[config.mk]
export PLATFORM = asap7
export DESIGN_NAME = seq_comparator_flat
export DESIGN_NICKNAME = d
export VERILOG_FILES = /design/src/rtl/seq_comparator_if.sv /design/src/rtl/seq_comparator.sv /design/src/flat_wrapper.sv
export SDC_FILE = /design/constraint.sdc
export NUM_CORES = 1
export LEC_CHECK = 0
export BUFFER_PORTS_ARGS = -buffer_cell BUFx2_ASAP7_75t_R
export CORE_MARGIN = 1
export CORE_UTILIZATION = 51
export CORNER = WC
export CTS_CLUSTER_SIZE = 25
export DETAILED_ROUTE_END_ITERATION = 6
export GPL_TIMING_DRIVEN = 0
export HOLD_SLACK_MARGIN = 2.0
export PLACE_DENSITY = 0.83
export RECOVER_POWER = 25
export REMOVE_ABC_BUFFERS = 1
export SYNTH_ARGS = -nofsm -noshare
export SYNTH_HDL_FRONTEND = slang
export SYNTH_SLANG_ARGS = --single-unit
export TNS_END_PERCENT = 1
[constraint.sdc]
# times in ps, capacitances in fF
create_clock -name clk -period 311 [get_ports clk]
set_clock_uncertainty 10 [all_clocks]
set_input_delay 62.2 -clock clk [delete_from_list [all_inputs] [get_ports clk]]
set_output_delay 62.2 -clock clk [all_outputs]
set_load 1 [all_outputs]
[src/rtl/seq_comparator_if.sv]
// seq_comparator_if: request/result bundle for the sequential magnitude comparator.
//   master: start, is_signed, A, B out; busy, done, lt, gt, eq in
//   slave : the comparator side (directions reversed)
// WIDTH must match the WIDTH of the attached seq_comparator.
interface seq_comparator_if #(
  parameter int WIDTH = 16
);
  logic             start;
  logic             is_signed;
  logic [WIDTH-1:0] A;
  logic [WIDTH-1:0] B;
  logic             busy;
  logic             done;
  logic             lt;
  logic             gt;
  logic             eq;

  modport master (
    output start, is_signed, A, B,
    input  busy, done, lt, gt, eq
  );

  modport slave (
    input  start, is_signed, A, B,
    output busy, done, lt, gt, eq
  );
endinterface

[src/rtl/seq_comparator.sv]
// seq_comparator: multi-cycle lt/gt/eq magnitude comparator, CHUNK bits per
// clock, most significant chunk first, unsigned or two's-complement.
//   clk  : clock, rising edge
//   rst  : synchronous active-high reset, priority over everything
//   bus  : seq_comparator_if.slave
//          start/is_signed/A/B sampled when busy=0
//          busy high while a compare runs; done is a one-cycle pulse on which
//          lt/gt/eq are updated; lt/gt/eq hold until the next done.
// Optional build macro SEQ_CMP_EARLY_EXIT_EN: stop on the first differing
// chunk instead of always walking all NCHUNK chunks.
module seq_comparator #(
  parameter int WIDTH = 16,
  parameter int CHUNK = 4
) (
  input  logic          clk,
  input  logic          rst,
  seq_comparator_if.slave bus
);
  localparam int NCHUNK = WIDTH / CHUNK;
  localparam int IDXW   = (NCHUNK > 1) ? $clog2(NCHUNK) : 1;
  localparam logic [WIDTH-1:0] MSB_MASK = WIDTH'(1) << (WIDTH - 1);

  typedef enum logic {IDLE, RUN} state_t;

  state_t           state, state_next;
  logic [WIDTH-1:0] a_q, b_q;
  logic [IDXW-1:0]  idx;
  logic             dec_gt, dec_lt;
  logic             done_q, lt_q, gt_q, eq_q;

  logic [CHUNK-1:0] a_top, b_top;
  logic             new_gt, new_lt, finish;

  // Operands are shifted left each step, so the chunk under test is always
  // the top CHUNK bits; this avoids a variable part-select mux on idx.
  always_comb begin
    state_next = state;
    a_top      = a_q[WIDTH-1 -: CHUNK];
    b_top      = b_q[WIDTH-1 -: CHUNK];
    // First differing chunk decides; later chunks cannot override it.
    new_gt     = dec_gt | (!(dec_gt | dec_lt) & (a_top > b_top));
    new_lt     = dec_lt | (!(dec_gt | dec_lt) & (a_top < b_top));
`ifdef SEQ_CMP_EARLY_EXIT_EN
    finish     = (idx == '0) | new_gt | new_lt;
`else
    finish     = (idx == '0);
`endif
    case (state)
      IDLE: if (bus.start) state_next = RUN;
      RUN:  if (finish)    state_next = IDLE;
      default:             state_next = IDLE;
    endcase
  end

  always_ff @(posedge clk) begin
    if (rst) state <= IDLE;
    else     state <= state_next;
  end

  always_ff @(posedge clk) begin
    if (rst) begin
      a_q    <= '0;
      b_q    <= '0;
      idx    <= '0;
      dec_gt <= 1'b0;
      dec_lt <= 1'b0;
      done_q <= 1'b0;
      lt_q   <= 1'b0;
      gt_q   <= 1'b0;
      eq_q   <= 1'b0;
    end else begin
      done_q <= 1'b0;
      case (state)
        IDLE: if (bus.start) begin
          // Flipping the sign bit maps two's-complement order onto unsigned
          // order, so the chunk walk itself is always unsigned.
          a_q    <= bus.A ^ (bus.is_signed ? MSB_MASK : '0);
          b_q    <= bus.B ^ (bus.is_signed ? MSB_MASK : '0);
          idx    <= IDXW'(NCHUNK - 1);
          dec_gt <= 1'b0;
          dec_lt <= 1'b0;
        end
        RUN: begin
          a_q    <= a_q << CHUNK;
          b_q    <= b_q << CHUNK;
          idx    <= idx - 1'b1;
          dec_gt <= new_gt;
          dec_lt <= new_lt;
          if (finish) begin
            done_q <= 1'b1;
            gt_q   <= new_gt;
            lt_q   <= new_lt;
            eq_q   <= !(new_gt | new_lt);
          end
        end
        default: ;
      endcase
    end
  end

  assign bus.busy = (state == RUN);
  assign bus.done = done_q;
  assign bus.lt   = lt_q;
  assign bus.gt   = gt_q;
  assign bus.eq   = eq_q;
endmodule

[src/flat_wrapper.sv]
// flat-port wrapper written by rule: the top's interface ports become plain ports
module seq_comparator_flat 
#(
  parameter int WIDTH = 16,
  parameter int CHUNK = 4
)
  (clk, rst, bus_start, bus_is_signed, bus_A, bus_B, bus_busy, bus_done, bus_lt, bus_gt, bus_eq);
  seq_comparator_if #(.WIDTH(WIDTH)) bus_i ();
  input  logic clk;
  input  logic rst;
  input wire logic [$bits(bus_i.start)-1:0] bus_start;
  input wire logic [$bits(bus_i.is_signed)-1:0] bus_is_signed;
  input wire logic [$bits(bus_i.A)-1:0] bus_A;
  input wire logic [$bits(bus_i.B)-1:0] bus_B;
  output wire logic [$bits(bus_i.busy)-1:0] bus_busy;
  output wire logic [$bits(bus_i.done)-1:0] bus_done;
  output wire logic [$bits(bus_i.lt)-1:0] bus_lt;
  output wire logic [$bits(bus_i.gt)-1:0] bus_gt;
  output wire logic [$bits(bus_i.eq)-1:0] bus_eq;
  assign bus_i.start = bus_start;
  assign bus_i.is_signed = bus_is_signed;
  assign bus_i.A = bus_A;
  assign bus_i.B = bus_B;
  assign bus_busy = bus_i.busy;
  assign bus_done = bus_i.done;
  assign bus_lt = bus_i.lt;
  assign bus_gt = bus_i.gt;
  assign bus_eq = bus_i.eq;
  seq_comparator #(.WIDTH(WIDTH), .CHUNK(CHUNK)) u_core (.clk(clk), .rst(rst), .bus(bus_i));
endmodule
[asap7_excerpts/config.mk]
# Excerpt of asap7/config.mk
# The design's config.mk overrides what is set with ?=.
export DONT_USE_CELLS          = *x1p*_ASAP7* *xp*_ASAP7*
export DONT_USE_CELLS          += SDF* ICG*
export PLACE_DENSITY ?= 0.60
export MIN_ROUTING_LAYER       ?= M2
export MIN_CLK_ROUTING_LAYER   ?= M4
export MAX_ROUTING_LAYER       ?= M7
[asap7_excerpts/tech.lef]
# Excerpt of asap7/lef/asap7_tech_1x_201209.lef
LAYER M1
  TYPE ROUTING ;
  DIRECTION VERTICAL ;
  PITCH 0.036 ;
  WIDTH 0.018 ;
END M1
LAYER M2
  TYPE ROUTING ;
  DIRECTION HORIZONTAL ;
  WIDTH 0.018 ;
  PITCH 0.045 0.036 ;
END M2
LAYER M3
  TYPE ROUTING ;
  DIRECTION VERTICAL ;
  PITCH 0.036 ;
  WIDTH 0.018 ;
END M3
LAYER M4
  TYPE ROUTING ;
  DIRECTION HORIZONTAL ;
  PITCH 0.048 ;
  WIDTH 0.024 ;
END M4
LAYER M5
  TYPE ROUTING ;
  DIRECTION VERTICAL ;
  PITCH 0.048 ;
  WIDTH 0.024 ;
END M5
LAYER M6
  TYPE ROUTING ;
  DIRECTION HORIZONTAL ;
  PITCH 0.064 ;
  WIDTH 0.032 ;
END M6
LAYER M7
  TYPE ROUTING ;
  DIRECTION VERTICAL ;
  PITCH 0.064 ;
  WIDTH 0.032 ;
  TYPE ROUTING ;
  DIRECTION VERTICAL ;
END M7
# Excerpt of asap7/lef/asap7sc7p5t_28_R_1x_220121a.lef
SITE asap7sc7p5t
  CLASS CORE ;
  SIZE 0.054 BY 0.270 ;
END asap7sc7p5t
[asap7_excerpts/setRC.tcl]
# Excerpt of asap7/setRC.tcl
# kohm/um and fF/um, for estimates until the routed wires are extracted.
set_layer_rc -layer M2 -resistance 4.62311E-02 -capacitance 1.84542E-01
set_layer_rc -layer M3 -resistance 3.63251E-02 -capacitance 1.53955E-01
set_layer_rc -layer M4 -resistance 2.03083E-02 -capacitance 1.89434E-01
set_layer_rc -layer M5 -resistance 1.93005E-02 -capacitance 1.71593E-01
set_layer_rc -layer M6 -resistance 1.18619E-02 -capacitance 1.76146E-01
set_layer_rc -layer M7 -resistance 1.25311E-02 -capacitance 1.47030E-01
set_wire_rc -signal -resistance 3.23151E-02 -capacitance 1.73323E-01
set_wire_rc -clock -resistance 5.13971E-02 -capacitance 1.44549E-01
[asap7_excerpts/cells.lib]
/* Excerpt of the cell library that the flow read, with its values unchanged. It holds, for a
   selection of cell families, the type with the most total area after synthesis of run 1. Some
   cells of the worst setup path after layout of run 1 are included. Some of that path's arcs have
   their delay table, with only the index points near the path's slews and loads. The other tables
   are samples, cut to their first index points. All files have the units and conditions of the
   first. Everything else is left out. */
/* asap7/lib/NLDM/asap7sc7p5t_AO_RVT_SS_nldm_211120.lib.gz */
library (asap7sc7p5t_AO_RVT_SS_nldm_211120) {
  delay_model : table_lookup;
  capacitive_load_unit (1,ff);
  leakage_power_unit : "1pW";
  time_unit : "1ps";
  voltage_unit : "1V";
  input_threshold_pct_fall : 50;
  input_threshold_pct_rise : 50;
  nom_temperature : 100;
  nom_voltage : 0.63;
  output_threshold_pct_fall : 50;
  output_threshold_pct_rise : 50;
  slew_lower_threshold_pct_fall : 10;
  slew_lower_threshold_pct_rise : 10;
  slew_upper_threshold_pct_fall : 90;
  slew_upper_threshold_pct_rise : 90;
  operating_conditions (PVT_0P63V_100C) {
    process : 1;
    temperature : 100;
    voltage : 0.63;
  }
  cell (AOI211x1_ASAP7_75t_R) {
    area : 0.17496;
    leakage_power () {
      value : 1473.67;
    }
    pin (Y) {
      direction : output;
      function : "(!A1 * !B * !C) + (!A2 * !B * !C)";
      max_capacitance : 46.08;
    }
    pin (A1) {
      direction : input;
      capacitance : 0.760731;
    }
    pin (A2) {
      direction : input;
      capacitance : 0.842862;
    }
    pin (B) {
      direction : input;
      capacitance : 0.820116;
    }
    pin (C) {
      direction : input;
      capacitance : 0.904409;
    }
  }
}
/* asap7/lib/NLDM/asap7sc7p5t_INVBUF_RVT_SS_nldm_220122.lib.gz */
library (asap7sc7p5t_INVBUF_RVT_SS_nldm_211120) {
  lu_table_template (delay_template_7x7_x1) {
    variable_1 : input_net_transition;
    variable_2 : total_output_net_capacitance;
  }
  cell (BUFx2_ASAP7_75t_R) {
    area : 0.0729;
    leakage_power () {
      value : 1885.9;
    }
    pin (Y) {
      direction : output;
      function : "A";
      max_capacitance : 92.16;
      timing () {
        related_pin : "A";
        timing_sense : positive_unate;
        timing_type : combinational;
        cell_rise (delay_template_7x7_x1) {
          index_1 ("10, 20");
          index_2 ("1.44, 2.88");
          values ( \
            "26.3042, 31.6256", \
            "29.897, 35.1704" \
          );
        }
      }
    }
    pin (A) {
      direction : input;
      capacitance : 0.5065;
    }
  }
  cell (BUFx3_ASAP7_75t_R) {
    area : 0.08748;
    pin (Y) {
      direction : output;
      function : "A";
      max_capacitance : 92.16;
      timing () {
        related_pin : "A";
        timing_sense : positive_unate;
        timing_type : combinational;
        cell_fall (delay_template_7x7_x1) {
          index_1 ("20, 40, 80");
          index_2 ("1.44, 2.88");
          values ( \
            "30.0864, 33.4763", \
            "37.0392, 40.4033", \
            "47.6339, 51.3206" \
          );
        }
      }
    }
    pin (A) {
      direction : input;
      capacitance : 0.587707;
    }
  }
  cell (INVx5_ASAP7_75t_R) {
    area : 0.10206;
    pin (Y) {
      direction : output;
      function : "!A";
      max_capacitance : 184.32;
      timing () {
        related_pin : "A";
        timing_sense : negative_unate;
        timing_type : combinational;
        cell_rise (delay_template_7x7_x1) {
          index_1 ("10, 20, 40");
          index_2 ("2.88, 5.76");
          values ( \
            "10.3228, 14.1509", \
            "13.4587, 17.7258", \
            "17.801, 23.7823" \
          );
        }
      }
    }
    pin (A) {
      direction : input;
      capacitance : 2.69779;
    }
  }
}
/* asap7/lib/NLDM/asap7sc7p5t_OA_RVT_SS_nldm_211120.lib.gz */
library (asap7sc7p5t_OA_RVT_SS_nldm_211120) {
  power_lut_template (power_template_7x7_x1) {
    variable_1 : input_transition_time;
    variable_2 : total_output_net_capacitance;
  }
  cell (OA211x2_ASAP7_75t_R) {
    area : 0.11664;
    leakage_power () {
      value : 2244.72;
    }
    pin (Y) {
      direction : output;
      function : "(A1 * B * C) + (A2 * B * C)";
      max_capacitance : 92.16;
      internal_power () {
        related_pin : "C";
        when : "(!A1 * A2 * B)";
        rise_power (power_template_7x7_x1) {
          index_1 ("5, 10");
          index_2 ("1.44, 2.88");
          values ( \
            "0.144204, 0.147983", \
            "0.143526, 0.147316" \
          );
        }
      }
    }
    pin (A1) {
      direction : input;
      capacitance : 0.452518;
    }
    pin (A2) {
      direction : input;
      capacitance : 0.481403;
    }
    pin (B) {
      direction : input;
      capacitance : 0.364942;
    }
    pin (C) {
      direction : input;
      capacitance : 0.375156;
    }
  }
}
/* asap7/lib/NLDM/asap7sc7p5t_SEQ_RVT_SS_nldm_220123.lib */
library (asap7sc7p5t_SEQ_RVT_SS_nldm_220123) {
  lu_table_template (delay_template_7x7) {
    variable_1 : input_net_transition;
    variable_2 : total_output_net_capacitance;
  }
  power_lut_template (passive_power_template_7x1) {
    variable_1 : input_transition_time;
  }
  cell (DFFHQNx1_ASAP7_75t_R) {
    area : 0.2916;
    leakage_power () {
      value : 3148.24;
    }
    pin (QN) {
      direction : output;
      function : "IQN";
      max_capacitance : 46.08;
    }
    pin (CLK) {
      direction : input;
      capacitance : 0.446638;
      internal_power () {
        when : "(!D * !QN)";
        fall_power (passive_power_template_7x1) {
          index_1 ("5, 10");
          values ( \
            "0.451302, 0.449199" \
          );
        }
      }
    }
    pin (D) {
      direction : input;
      capacitance : 0.524726;
    }
    ff (IQN,IQNN) {
      clocked_on : "CLK";
      next_state : "!D";
    }
  }
  cell (DFFHQNx2_ASAP7_75t_R) {
    area : 0.30618;
    pin (QN) {
      direction : output;
      function : "IQN";
      max_capacitance : 92.16;
      timing () {
        related_pin : "CLK";
        timing_sense : non_unate;
        timing_type : rising_edge;
        cell_fall (delay_template_7x7) {
          index_1 ("40, 80, 160");
          index_2 ("1.44, 2.88");
          values ( \
            "99.9071, 109.42", \
            "110.589, 120.094", \
            "125.558, 135.071" \
          );
        }
      }
    }
    pin (CLK) {
      direction : input;
      capacitance : 0.44817;
    }
    pin (D) {
      direction : input;
      capacitance : 0.52508;
    }
    ff (IQN,IQNN) {
      clocked_on : "CLK";
      next_state : "!D";
    }
  }
}
/* asap7/lib/NLDM/asap7sc7p5t_SIMPLE_RVT_SS_nldm_211120.lib.gz */
library (asap7sc7p5t_SIMPLE_RVT_SS_nldm_211120) {
  cell (NAND2x1_ASAP7_75t_R) {
    area : 0.08748;
    leakage_power () {
      value : 1019.9;
    }
    pin (Y) {
      direction : output;
      function : "(!A) + (!B)";
      max_capacitance : 46.08;
    }
    pin (A) {
      direction : input;
      capacitance : 0.924899;
    }
    pin (B) {
      direction : input;
      capacitance : 0.924444;
    }
  }
}
# Cells and area after synthesis of run 1, for the excerpt's cell types
# synth_cell_usage
cell,n,total_area_um2
DFFHQNx1,41,11.956
OA211x2,35,4.082
AOI211x1,23,4.024
NAND2x1,34,2.974
BUFx2,25,1.822
BUFx3,2,0.175
other types (20),52,5.088
all cells,212,30.122

# Slew, load and delay along the final worst setup path of run 1
# Extracted parasitics: loads include the wires, and delays are computed at the effective capacitance, not at the whole load.
# layout_launch
path_kind,reg-to-output
launch_clock_arrival_ps,79.8
# layout_arcs
cell,arc,edges,input_wire_delay_ps,in_slew_ps,load_fF,arc_delay_ps,out_arrival_ps
DFFHQNx2,CLK to QN,rise to fall,0.0,55.7,1.81,106.5,186.2
BUFx3,A to Y,fall to fall,0.1,41.1,2.82,40.5,226.8
INVx5,A to Y,fall to rise,0.2,17.7,2.21,11.7,238.8
BUFx2,A to Y,rise to rise,0.3,12.0,1.14,25.9,264.9
# layout_capture
arrival_time_ps,265.0
t_required_ps,238.8
setup_slack_ps,-26.2

==> key figures, run 1 <==
Route
  – Via count: 1936
  – Wire per inst: 1.53 microns
  – Vias per Instance: 6.41
  – Routed Antenna Nets: 0
  – M4 WL: 37 microns
  – DRT Wirelength: 461 microns
  – # DRC: 0
  – M2 WL: 171 microns
  – TritonRoute pass-1 iters: 4
  – DR WL M3: 230 microns
  – Initial DRC count: 65

Layout
  – Final Core Density: 0.610
  – Fin cells: 302
  – Area Growth Syn to Fin: 16.5%
  – Nets@finish: 282
  – Antenna diode count: 0
  – Share of cells above drive strength 1: 0.472

Worst setup path
  – End of the critical path: bus_busy
  – Critical path startpoint: u_core.bus.busy
  – R2r startpoint: u_core.b_q[14]
  – Cells along the critical path: BUFx3 -> INVx5 -> BUFx2
  – Reg2Reg Depth: 5
  – Crit-path max FO: 2
  – Cell family with most CP delay: flip-flops
  – Startpoint types: register
  – Crit Path Class: reg2out
  – Worst EP arrival: 265 ps
  – CP max stage delay: 106 ps
  – Crit path max-delay cell type: DFFHQNx2
  – Buf+Inv Stages, Crit Path: 3
  – Internal reg-to-reg setup slack: -24 ps
  – Levels on crit path: 3
  – Critical Path RT: 239 ps
  – Critical path capture point type: primary output
  – Crit Reg-Reg Endpoint: u_core.bus.eq

Global route
  – Grt M2 use: 0.128
  – Total grt overflow: 0
  – First-pass GRT wire length: 759 microns
  – GR M4 Demand/Resource: 0.0338
  – Vias in the first global route: 1924
  – Gr usage total: 0.0647
  – Largest net degree at the start of global routing: 31
  – Grt peak-use layer: M3
  – M3 usage: 0.131

Floorplan
  – IO Pins: 41
  – Core area: 57.6 sq um
  – Row count: 28
  – Die area: 93.8 sq um
  – Die Wd: 9.69 microns
  – Die extent in y: 9.69 microns
  – Starting Density: 0.523

STA
  – Hold WS: 10.3 ps
  – Max Slew Vio Count: 0
  – Final Cycle Share: 1.08
  – Final hold violations: 0
  – Slew @ Worst Pin: 162 ps
  – Fin crit period: 337 ps
  – Max-slew headroom: 0.494
  – RSZ-0062 raised after global routing: yes
  – PnR worst setup slack: -26.2 ps
  – Final setup vio count: 7
  – Maximum clock rate: 2970 MHz

Status
  – Failing checks: negative setup slack
  – Outcome: finished with violations

Synth
  – Synth Register Bits: 41
  – Syn_area_per_cell: 0.142 sq um
  – Mapped Cells: 212
  – Dominant cell type by area after synthesis: DFFHQNx1
  – Synth Cell Area: 30.1 sq um
  – Ys flop type: DFFHQNx1
  – Seq/Total Area, Yosys: 0.397
  – Async SR Flop Fraction: 0
  – Synth top area share: 0.397
  – Ranking of synthesized cells by area: DFFHQNx1, OA211x2, AOI211x1, NAND2x1, BUFx2
  – Distinct cell type count after synthesis: 26
  – Yosys warns: 1

Clock tree
  – CTS root buffer: BUFx2
  – Htree depth: 2
  – TritonCTS clock tree: done
  – TritonCTS Buffers: 5
  – CTS Buffer Depth: 2
  – Clk Latency, worst-skew pair: 81 ps
  – Clock Sinks: 41
  – Clock transition at path regs: 59 ps

Placement
  – # placed instances: 283
  – DPL Wire Length: 310 microns
  – IO Port Bufs: 40
  – Pre-CTS setup slack: -186 ps
  – RePlAce Congestion: 0.507

Power and ir drop
  – LEAKAGE: 0.358 uW
  – Power per cell area: 7900 nW/um^2
  – Final Power: 277 uW
  – Worst VDD drop: 1990 uV

Hold path
  – Hold Path Class: in2reg

Run
  – Max_cap viols: 0
-- routing by layer --
layer  vias up  part of all wire
M4          25             0.080
M1         798                 -
M6           0                 0
M2        1035              0.37
M7           -                 0
M3          78              0.50
M5           0             0.048
-- logic make-up (layout without fill, tap and decap cells) --
family          Yosys count  count (layout)  share of synthesized area
compound gates           69              69                      0.317
xor+xnor                  6               6                     0.0329
fa+ha+maj                 1               1                    0.00436
buf+inv                  45              79                      0.101
flops                    41              41                      0.397
simple gates             50              50                      0.149
-- synthesized netlist by cell type, types with 2 or more instances --
master / n
XNOR2x2: 3
NAND2x1: 34
OR3x1: 3
BUFx2: 25
DFFHQNx1: 41
AND2x2: 3
OA21x2: 4
OA211x2: 35
XNOR2x1: 2
NOR2x1: 6
BUFx3: 2
AOI211x1: 23
OR4x1: 3
INVx1: 16
-- layout make-up --
type                            count  area, sq um
Clock buffer                        6        0.569
Clock inverter                      1       0.0729
Fill cell                         302         22.5
Inverter                           17        0.846
Multi-Input combinational cell    126         15.1
Sequential cell                    41         12.0
Tap cell                           56         1.63
Timing Repair Buffer               55         4.86
-- what timing repair did --
item	CTS	global route
setup endpoints to repair	42	19
pin swaps	6	3
hold buffers	0	1
setup buffers	10	1
hold endpoints to repair	0	1
resized for setup	12	2
-- registers in the layout, summed over array words and instances, names as in the netlist --
signal,flops
u_core.dec_gt,1
u_core.bus.eq,1
u_core.bus.done,1
u_core.a_q,16
u_core.bus.gt,1
u_core.idx,2
u_core.bus.busy,1
u_core.b_q,16
u_core.bus.lt,1
u_core.dec_lt,1
-- how the worst min path moves through the flow --
stage / start / end / cells past startpoint
final: bus_A[2] / u_core.a_q[2] / 2
after global routing: bus_B[2] / u_core.b_q[2] / 2
after CTS: bus_B[3] / u_core.b_q[3] / 2
after detailed placement: u_core.a_q[8] / u_core.a_q[12] / 1
after global placement: u_core.b_q[7] / u_core.b_q[11] / 1
after floorplan: rst / u_core.bus.eq / 1
-- layout by cell type (no fill, tap or decap), drive strengths merged --
| cell type | synthesis | layout |
|---|---|---|
| AOI211 | 23 | 23 |
| INV | 17 | 18 |
| AO32 | 1 | 1 |
| AOI21 | 1 | 1 |
| DFFHQN | 41 | 41 |
| OAI21 | 1 | 1 |
| AND2 | 3 | 3 |
| AO31 | 1 | 1 |
| OR3 | 3 | 3 |
| XOR2 | 1 | 1 |
| OA21 | 4 | 4 |
| OR4 | 3 | 3 |
| NOR2 | 7 | 7 |
| OA211 | 35 | 35 |
| BUF | 28 | 61 |
| NAND2 | 34 | 34 |
| AOI221 | 1 | 1 |
| AO21 | 1 | 1 |
| MAJ | 1 | 1 |
| XNOR2 | 5 | 5 |
| AOI22 | 1 | 1 |
-- per-stage QoR --
step           instance area, sq um  TNS [ps]
5_1_grt                        35.1      -152
4_1_cts                        34.8     -81.5
3_3_place_gp                   32.4     -8112
6_report                       35.1     -91.3
2_1_floorplan                  27.9     -4447
3_5_place_dp                   33.1     -4686
-- where the power goes --
group / leakage, uW / internal (uW) / switching (uW) / total, uW
Clock: 0.0100 / 24.6 / 38.7 / 63.3
Sequential: 0.115 / 137 / 7.49 / 144
Combinational: 0.233 / 37.8 / 31.5 / 69.6
Total: 0.358 / 199 / 77.7 / 277
-- worst register-to-register path: cells and delay by family (launching register included) --
kind,cells,stage delay (ps)
compound gates,1,19
flops,1,99
simple gates,3,143
xor+xnor,1,42
Note: power is estimated with default switching activity, not from simulation.
==> run 2, diff against run 1 <==
--- a/config.mk
+++ b/config.mk
@@ -5,6 +5,7 @@
 export SDC_FILE = /design/constraint.sdc
 export NUM_CORES = 1
 export LEC_CHECK = 0
+export ABC_AREA = 1
 export BUFFER_PORTS_ARGS = -buffer_cell BUFx2_ASAP7_75t_R
 export CORE_MARGIN = 1
 export CORE_UTILIZATION = 51
==> run 2 against run 1 <==
Total power shrank 3.3%. Flip-flop and latch count unchanged. Utilization rose by 2.5 points. Synthesized cell count increased by 8.0%. Critical path depth down 1. Clock power fell by 5.1%. Global-route usage increased by 1.1 points. Non-clock buffer count down 6. Combinational power down 2%. Largest power group unchanged. Worst setup slack worse by 6.3 ps. First-iteration DRC count decreased by 42%. Largest cell class unchanged. The flow still finishes with violations (negative setup slack). Highest routed layer unchanged.
==> key figures, run 2 <==
Status
  – Outcome: finished with violations
  – Failing checks: negative setup slack

Clock tree
  – Clock Sinks: 41 (unchanged)
  – CTS Buffer Depth: 2 (unchanged)
  – Clk Latency, worst-skew pair: 83 ps (+2 ps)
  – TritonCTS clock tree: done
  – Clock transition at path regs: 59 ps (about the same)
  – TritonCTS Buffers: 5 (unchanged)
  – Htree depth: 2 (unchanged)
  – CTS root buffer: BUFx2

Worst setup path
  – Buf+Inv Stages, Crit Path: 2 (-1)
  – Startpoint types: register
  – Critical Path RT: 239 ps (about the same)
  – Cells along the critical path: INVx6 -> BUFx6f
  – Crit-path max FO: 8 (+6)
  – Worst EP arrival: 271 ps (+6 ps)
  – Cell family with most CP delay: flip-flops
  – Crit path max-delay cell type: DFFHQNx2
  – Crit Path Class: reg2out
  – CP max stage delay: 128 ps (+22 ps)
  – Critical path capture point type: primary output

Global route
  – Vias in the first global route: 2094 (+8.8%)
  – Gr usage total: 0.0757 (+0.0109)
  – First-pass GRT wire length: 865 microns (+14%)
  – Largest net degree at the start of global routing: 32 (+3.2%)
  – Total grt overflow: 0 (unchanged)

Floorplan
  – Die area: 92.2 sq um (-1.7%)
  – Die Wd: 9.60 microns (-0.86%)
  – Row count: 27 (-3.6%)
  – IO Pins: 41 (unchanged)
  – Starting Density: 0.535 (+0.0116)
  – Core area: 55.1 sq um (-4.3%)
  – Die extent in y: 9.60 microns (-0.86%)

Route
  – Vias per Instance: 6.12 (-4.6%)
  – DR WL M3: 241 microns (+4.8%)
  – M4 WL: 42 microns (+14%)
  – M2 WL: 216 microns (+26%)
  – Routed Antenna Nets: 0 (unchanged)
  – TritonRoute pass-1 iters: 3 (-1)
  – DRT Wirelength: 523 microns (+13%)
  – Wire per inst: 1.58 microns (+3.8%)
  – Via count: 2018 (+4.2%)
  – Initial DRC count: 38 (-42%)
  – # DRC: 0 (unchanged)

Layout
  – Largest regs: u_core.a_q: 16 flops, u_core.b_q: 16 flops, u_core.idx: 2 flops
  – Layout fillers: 321 (+6.3%)
  – Area Growth Syn to Fin: 18.6%
  – Design area: 35.0 sq um (-0.33%)
  – Final Core Density: 0.635 (+0.0250)
  – Nets@finish: 311 (+10%)
  – Register area: 12.0 sq um (unchanged)
  – Antenna diode count: 0 (unchanged)
  – Commonest cells after routing, fill and taps aside: BUFx2, DFFHQNx1, INVx1
  – Area occupied by multi-input gates: 15.0 sq um (-0.67%)
  – Commonest non-fill, non-tap cell in the layout: BUFx2
  – Share of cells above drive strength 1: 0.420 (-0.0513)

Power and ir drop
  – Final Power: 268 uW (-3.3%)
  – Combinational Power Share: 0.255 (+0.004)
  – LEAKAGE: 0.404 uW (+13%)
  – Power per cell area: 7670 nW/um^2 (-3.0%)
  – P_sw: 80.3 uW (+3.4%)
  – Internal power: 187 uW (-5.9%)
  – Clk pwr share: 0.224 (-0.004)
  – Reg power frac: 0.521 (about the same)
  – Worst VDD drop: 2150 uV (+8.2%)
  – Switching part of the total: 0.299 (+0.0194)

Synth
  – Yosys warns: 1 (unchanged)
  – Async SR Flop Fraction: 0 (unchanged)
  – Synth top area share: 0.406 (+0.00864)
  – Synth Register Bits: 41 (unchanged)
  – Commonest cells post-synth: DFFHQNx1, INVx1, AO22x1
  – Ys flop type: DFFHQNx1
  – Dominant cell type by area after synthesis: DFFHQNx1
  – Ranking of synthesized cells by area: DFFHQNx1, AO22x1, AND2x2, OA21x2, INVx1
  – Syn_area_per_cell: 0.129 sq um (-9.4%)
  – Mapped Cells: 229 (+8.0%)
  – Seq/Total Area, Yosys: 0.406 (+0.00864)
  – Distinct cell type count after synthesis: 26 (unchanged)
  – Most instantiated library cell after synthesis: DFFHQNx1
  – Synth Cell Area: 29.5 sq um (-2.1%)

STA
  – Final setup vio count: 38 (+31)
  – PnR worst setup slack: -32.6 ps (-6.32 ps)
  – Max-slew headroom: 0.556 (+0.0624)
  – RSZ-0062 raised after global routing: yes
  – Maximum clock rate: 2910 MHz (-1.8%)
  – Final Cycle Share: 1.10 (+0.0203)
  – Fin crit period: 344 ps (+6.32 ps)
  – Max Slew Vio Count: 0 (unchanged)
  – Final hold violations: 0 (unchanged)
  – Slew @ Worst Pin: 142 ps (-20.0 ps)

Placement
  – IO Port Bufs: 40 (unchanged)
  – DPL Wire Length: 346 microns (+12%)
  – Placed cell area: 33.3 sq um (+0.48%)
  – RePlAce Congestion: 0.518 (+2.2%)

Hold path
  – Hold Path Class: in2reg

Run
  – Max_cap viols: 0 (unchanged)
==> run 2: changes by cell type after synthesis, sizes merged, moves of 20 or more <==
| cell | previous run | this run |
|---|---|---|
| OA211 | 35 | 0 |
| AO22 | 0 | 29 |
| AOI211 | 23 | 0 |
| NAND2 | 34 | 11 |
| AND2 | 3 | 25 |
| INV | 17 | 37 |
==> run 2: cell families (layout without fill, tap and decap cells) <==
logic type | Yosys count | in the layout | synth area share
simple gates | 63 | 64 | 0.199
xor+xnor | 6 | 6 | 0.0336
flops | 41 | 41 | 0.406
buf+inv | 49 | 95 | 0.0900
compound gates | 70 | 70 | 0.272
==> run 2: tightest hold or removal path, cell delays in order <==
cell and delay, ps:
BUFx2 19, BUFx2 33, AOI21x1 15
==> run 2: per-layer routing <==
layer  share of wire  global-route usage  up-vias
M1                 -                   -      839
M2              0.41               0.153     1073
M3              0.46               0.155       87
M4             0.080              0.0347       19
M5             0.042              0.0257        0
M6                 0                   0        0
M7                 0                   0        -
==> run 2: power groups by stage <==
stage          Combinational, uW  Sequential, uW  Clock, uW
6_report                    68.4             140       60.1
5_1_grt                     71.9             140       64.1
4_1_cts                     67.3             140       60.6
3_5_place_dp                62.6             146          0
3_3_place_gp                61.4             146          0
2_1_floorplan               49.8             145          0
==> run 2: worst paths after layout <==
path	end	cells past startpoint	from	slack (ps)
setup reg to reg	u_core.a_q[4]	5	u_core.bus.busy	-33
hold reg to reg	u_core.bus.eq	2	u_core.bus.eq	85
setup / recovery	bus_busy	2	u_core.bus.busy	-33
hold / removal	u_core.idx[0]	3	rst	8
==> run 2: area by class of cell <==
cell class / instances / share of cell area
well taps: 54 / 0.0450
repair inverters: 1 / 0.00250
multi-input cells: 140 / 0.430
clock buffers: 6 / 0.0125
clock inverters: 2 / 0.00500
repair buffers: 49 / 0.112
inverters: 37 / 0.0509
flip-flops and latches: 41 / 0.342
==> run 2: stage by stage <==
stage | TNS, ps | worst slack [ps] | cells | hold slack [ps]
2_1_floorplan | -4153 | -147 | 217 | 43.5
3_3_place_gp | -7233 | -238 | 311 | 81.0
3_5_place_dp | -7248 | -239 | 312 | 83.7
4_1_cts | -1030 | -43.9 | 326 | 7.24
5_1_grt | -1006 | -43.3 | 330 | 4.52
6_report | -676 | -32.6 | 330 | 7.96
==> run 2: repair_timing <==
item / 4_1_cts / 5_1_grt
setup buffers: 3 / 4
hold endpoints to repair: 2 / 0
cloned: 2 / 0
hold buffers: 1 / 0
pin swaps: 9 / 2
endpoints found under the setup margin: 42 / 42
resized for setup: 12 / 1
==> run 3, diff against run 2 <==
--- a/config.mk
+++ b/config.mk
@@ -8,13 +8,13 @@
 export ABC_AREA = 1
 export BUFFER_PORTS_ARGS = -buffer_cell BUFx2_ASAP7_75t_R
 export CORE_MARGIN = 1
-export CORE_UTILIZATION = 51
+export CORE_UTILIZATION = 56
 export CORNER = WC
 export CTS_CLUSTER_SIZE = 25
 export DETAILED_ROUTE_END_ITERATION = 6
 export GPL_TIMING_DRIVEN = 0
 export HOLD_SLACK_MARGIN = 2.0
-export PLACE_DENSITY = 0.83
+export PLACE_DENSITY = 0.86
 export RECOVER_POWER = 25
 export REMOVE_ABC_BUFFERS = 1
 export SYNTH_ARGS = -nofsm -noshare
==> constraint.sdc (replaced) <==
# times in ps, capacitances in fF
create_clock -name clk -period 362 [get_ports clk]
set_clock_uncertainty 10 [all_clocks]
set_input_delay 72.4 -clock clk [delete_from_list [all_inputs] [get_ports clk]]
set_output_delay 72.4 -clock clk [all_outputs]
set_load 1 [all_outputs]
==> run 3 against run 2 <==
The flow now finishes without violations. Non-clock buffer count stayed put. Worst hold slack better by 12 ps. Largest power group unchanged. Clock-buffer cell count unchanged.
==> key figures, run 3 (same netlist as run 2, synthesis figures left out) <==
Hold path
  – Hold Path Class: in2reg
  – Worst Hold Path Cells: 3 (unchanged)
  – Hold endpoint: u_core.dec_gt
  – Hold path startpoint: rst

Power and ir drop
  – Worst VDD drop: 1880 uV (-13%)
  – Power per cell area: 6600 nW/um^2 (-14%)
  – LEAKAGE: 0.401 uW (-0.66%)

Placement
  – Pre-CTS setup slack: -180 ps (+59.2 ps)
  – IO Port Bufs: 40 (unchanged)
  – DPL Wire Length: 337 microns (-2.6%)
  – Placed cell area: 33.2 sq um (-0.26%)
  – RePlAce Congestion: 0.518 (about the same)
  – # placed instances: 310 (-0.64%)

Worst setup path
  – Critical Path RT: 280 ps (+41 ps)
  – Internal reg-to-reg setup slack: 9 ps (+42 ps)
  – Startpoint types: register
  – R2r startpoint: u_core.bus.busy
  – Reg2Reg Depth: 5 (unchanged)
  – Crit Path Class: reg2out
  – Crit-path max FO: 6 (-2)
  – Crit Reg-Reg Endpoint: u_core.a_q[8]
  – Critical path capture point type: primary output
  – Worst EP arrival: 275 ps (+3 ps)

Floorplan
  – Core area: 50.4 sq um (-8.5%)
  – Starting Density: 0.585 (+0.0498)
  – Die area: 85.7 sq um (-7.1%)
  – Die Wd: 9.26 microns (-3.6%)
  – Row count: 26 (-3.7%)
  – IO Pins: 41 (unchanged)
  – Die extent in y: 9.26 microns (-3.6%)

Route
  – Routed Antenna Nets: 0 (unchanged)
  – Initial DRC count: 40 (+5.3%)
  – # DRC: 0 (unchanged)
  – Wire per inst: 1.56 microns (-1.4%)
  – Via count: 2011 (-0.35%)
  – DRT Wirelength: 514 microns (-1.7%)
  – TritonRoute pass-1 iters: 3 (unchanged)
  – Vias per Instance: 6.11 (about the same)

Status
  – Outcome: complete, no violations

Clock tree
  – Clock Sinks: 41 (unchanged)
  – CTS root buffer: BUFx2
  – TritonCTS clock tree: done
  – CTS Buffer Depth: 2 (unchanged)
  – Htree depth: 2 (unchanged)
  – Clock transition at path regs: 58 ps (about the same)
  – TritonCTS Buffers: 5 (unchanged)
  – Clk Latency, worst-skew pair: 83 ps (about the same)

STA
  – Max-slew headroom: 0.579 (+0.0223)
  – Maximum clock rate: 2800 MHz
  – Setup TNS: 0 ps (+676 ps)
  – Final Cycle Share: 0.986
  – Final setup vio count: 0 (-100%)
  – PnR worst setup slack: 4.90 ps (+37.5 ps)
  – RSZ-0062 raised after global routing: yes
  – Fin crit period: 357 ps
  – Max Slew Vio Count: 0 (unchanged)
  – Final hold violations: 0 (unchanged)
  – Slew @ Worst Pin: 135 ps (-7.13 ps)

Layout
  – Largest regs: u_core.a_q: 16 flops, u_core.b_q: 16 flops, u_core.idx: 2 flops
  – Commonest non-fill, non-tap cell in the layout: BUFx2
  – Fin cells: 329 (-0.30%)
  – Share of cells above drive strength 1: 0.422 (+0.00209)
  – Area Growth Syn to Fin: 18.2%
  – Commonest cells after routing, fill and taps aside: BUFx2, DFFHQNx1, INVx1
  – Antenna diode count: 0 (unchanged)
  – Design area: 34.9 sq um (-0.33%)
  – Nets@finish: 312 (+0.32%)

Global route
  – Largest net degree at the start of global routing: 32 (unchanged)
  – Vias in the first global route: 2028 (-3.2%)
  – First-pass GRT wire length: 855 microns (-1.2%)
  – Total grt overflow: 0 (unchanged)
  – Gr usage total: 0.0778 (+0.00214)

Run
  – Max_cap viols: 0 (unchanged)
[run 3: area by class of cell]
class	instances	area, sq um
repair inverters	2	0.175
clock inverters	2	0.175
multi-input cells	140	15.0
well taps	52	1.52
fillers	302	15.6
repair buffers	49	3.79
flip-flops and latches	41	12.0
inverters	37	1.75
clock buffers	6	0.437
[run 3: critical path, stage by stage, from the launching register on]
cell and delay (ps):
DFFHQNx2 132, INVx6 29, BUFx3 32
[run 3: layer usage]
| metal | track usage | vias to the layer above | wire length [microns] |
|---|---|---|---|
| M5 | 0.0271 | 0 | 20 |
| M2 | 0.164 | 1051 | 207 |
| M4 | 0.0359 | 19 | 44 |
| M7 | 0 | - | 0 |
| M3 | 0.154 | 99 | 242 |
| M6 | 0 | 0 | 0 |
| M1 | - | 842 | - |
[run 3: through the flow]
stage                     utilization  total power [uW]  hold slack (ps)
after detailed placement        0.658               179             88.9
after floorplan                     -               167             53.7
after CTS                       0.682               229             20.3
after global placement          0.654               178             85.1
after global routing            0.691               237             18.5
final                           0.691               230             19.6
[run 3: worst max-delay path by stage]
stage                     from              to  slack [ps]  cells past startpoint
6_report       u_core.bus.busy        bus_busy           5                      2
5_1_grt        u_core.bus.busy        bus_busy          -5                      2
4_1_cts        u_core.bus.busy        bus_busy         0.4                      2
3_5_place_dp   u_core.bus.busy  u_core.b_q[15]        -180                      5
3_3_place_gp   u_core.bus.busy  u_core.a_q[15]        -181                      5
2_1_floorplan  u_core.bus.busy  u_core.a_q[15]         -96                      5
[run 3: where the power goes]
group          internal (uW)  leakage, uW  switching [uW]
combinational           30.1        0.281            28.1
clock                   15.7      0.00849            35.8
sequential               115        0.111            5.08
total                    161        0.401            69.0
[run 3: what timing repair did]
action | in CTS | in global routing
hold endpoints to repair | 2 | 0
hold buffers | 1 | 0
pin swaps | 1 | 0
gates resized for setup | 8 | 1
setup buffers | 2 | 5
setup endpoints to repair | 42 | 10
cloned | 2 | 1
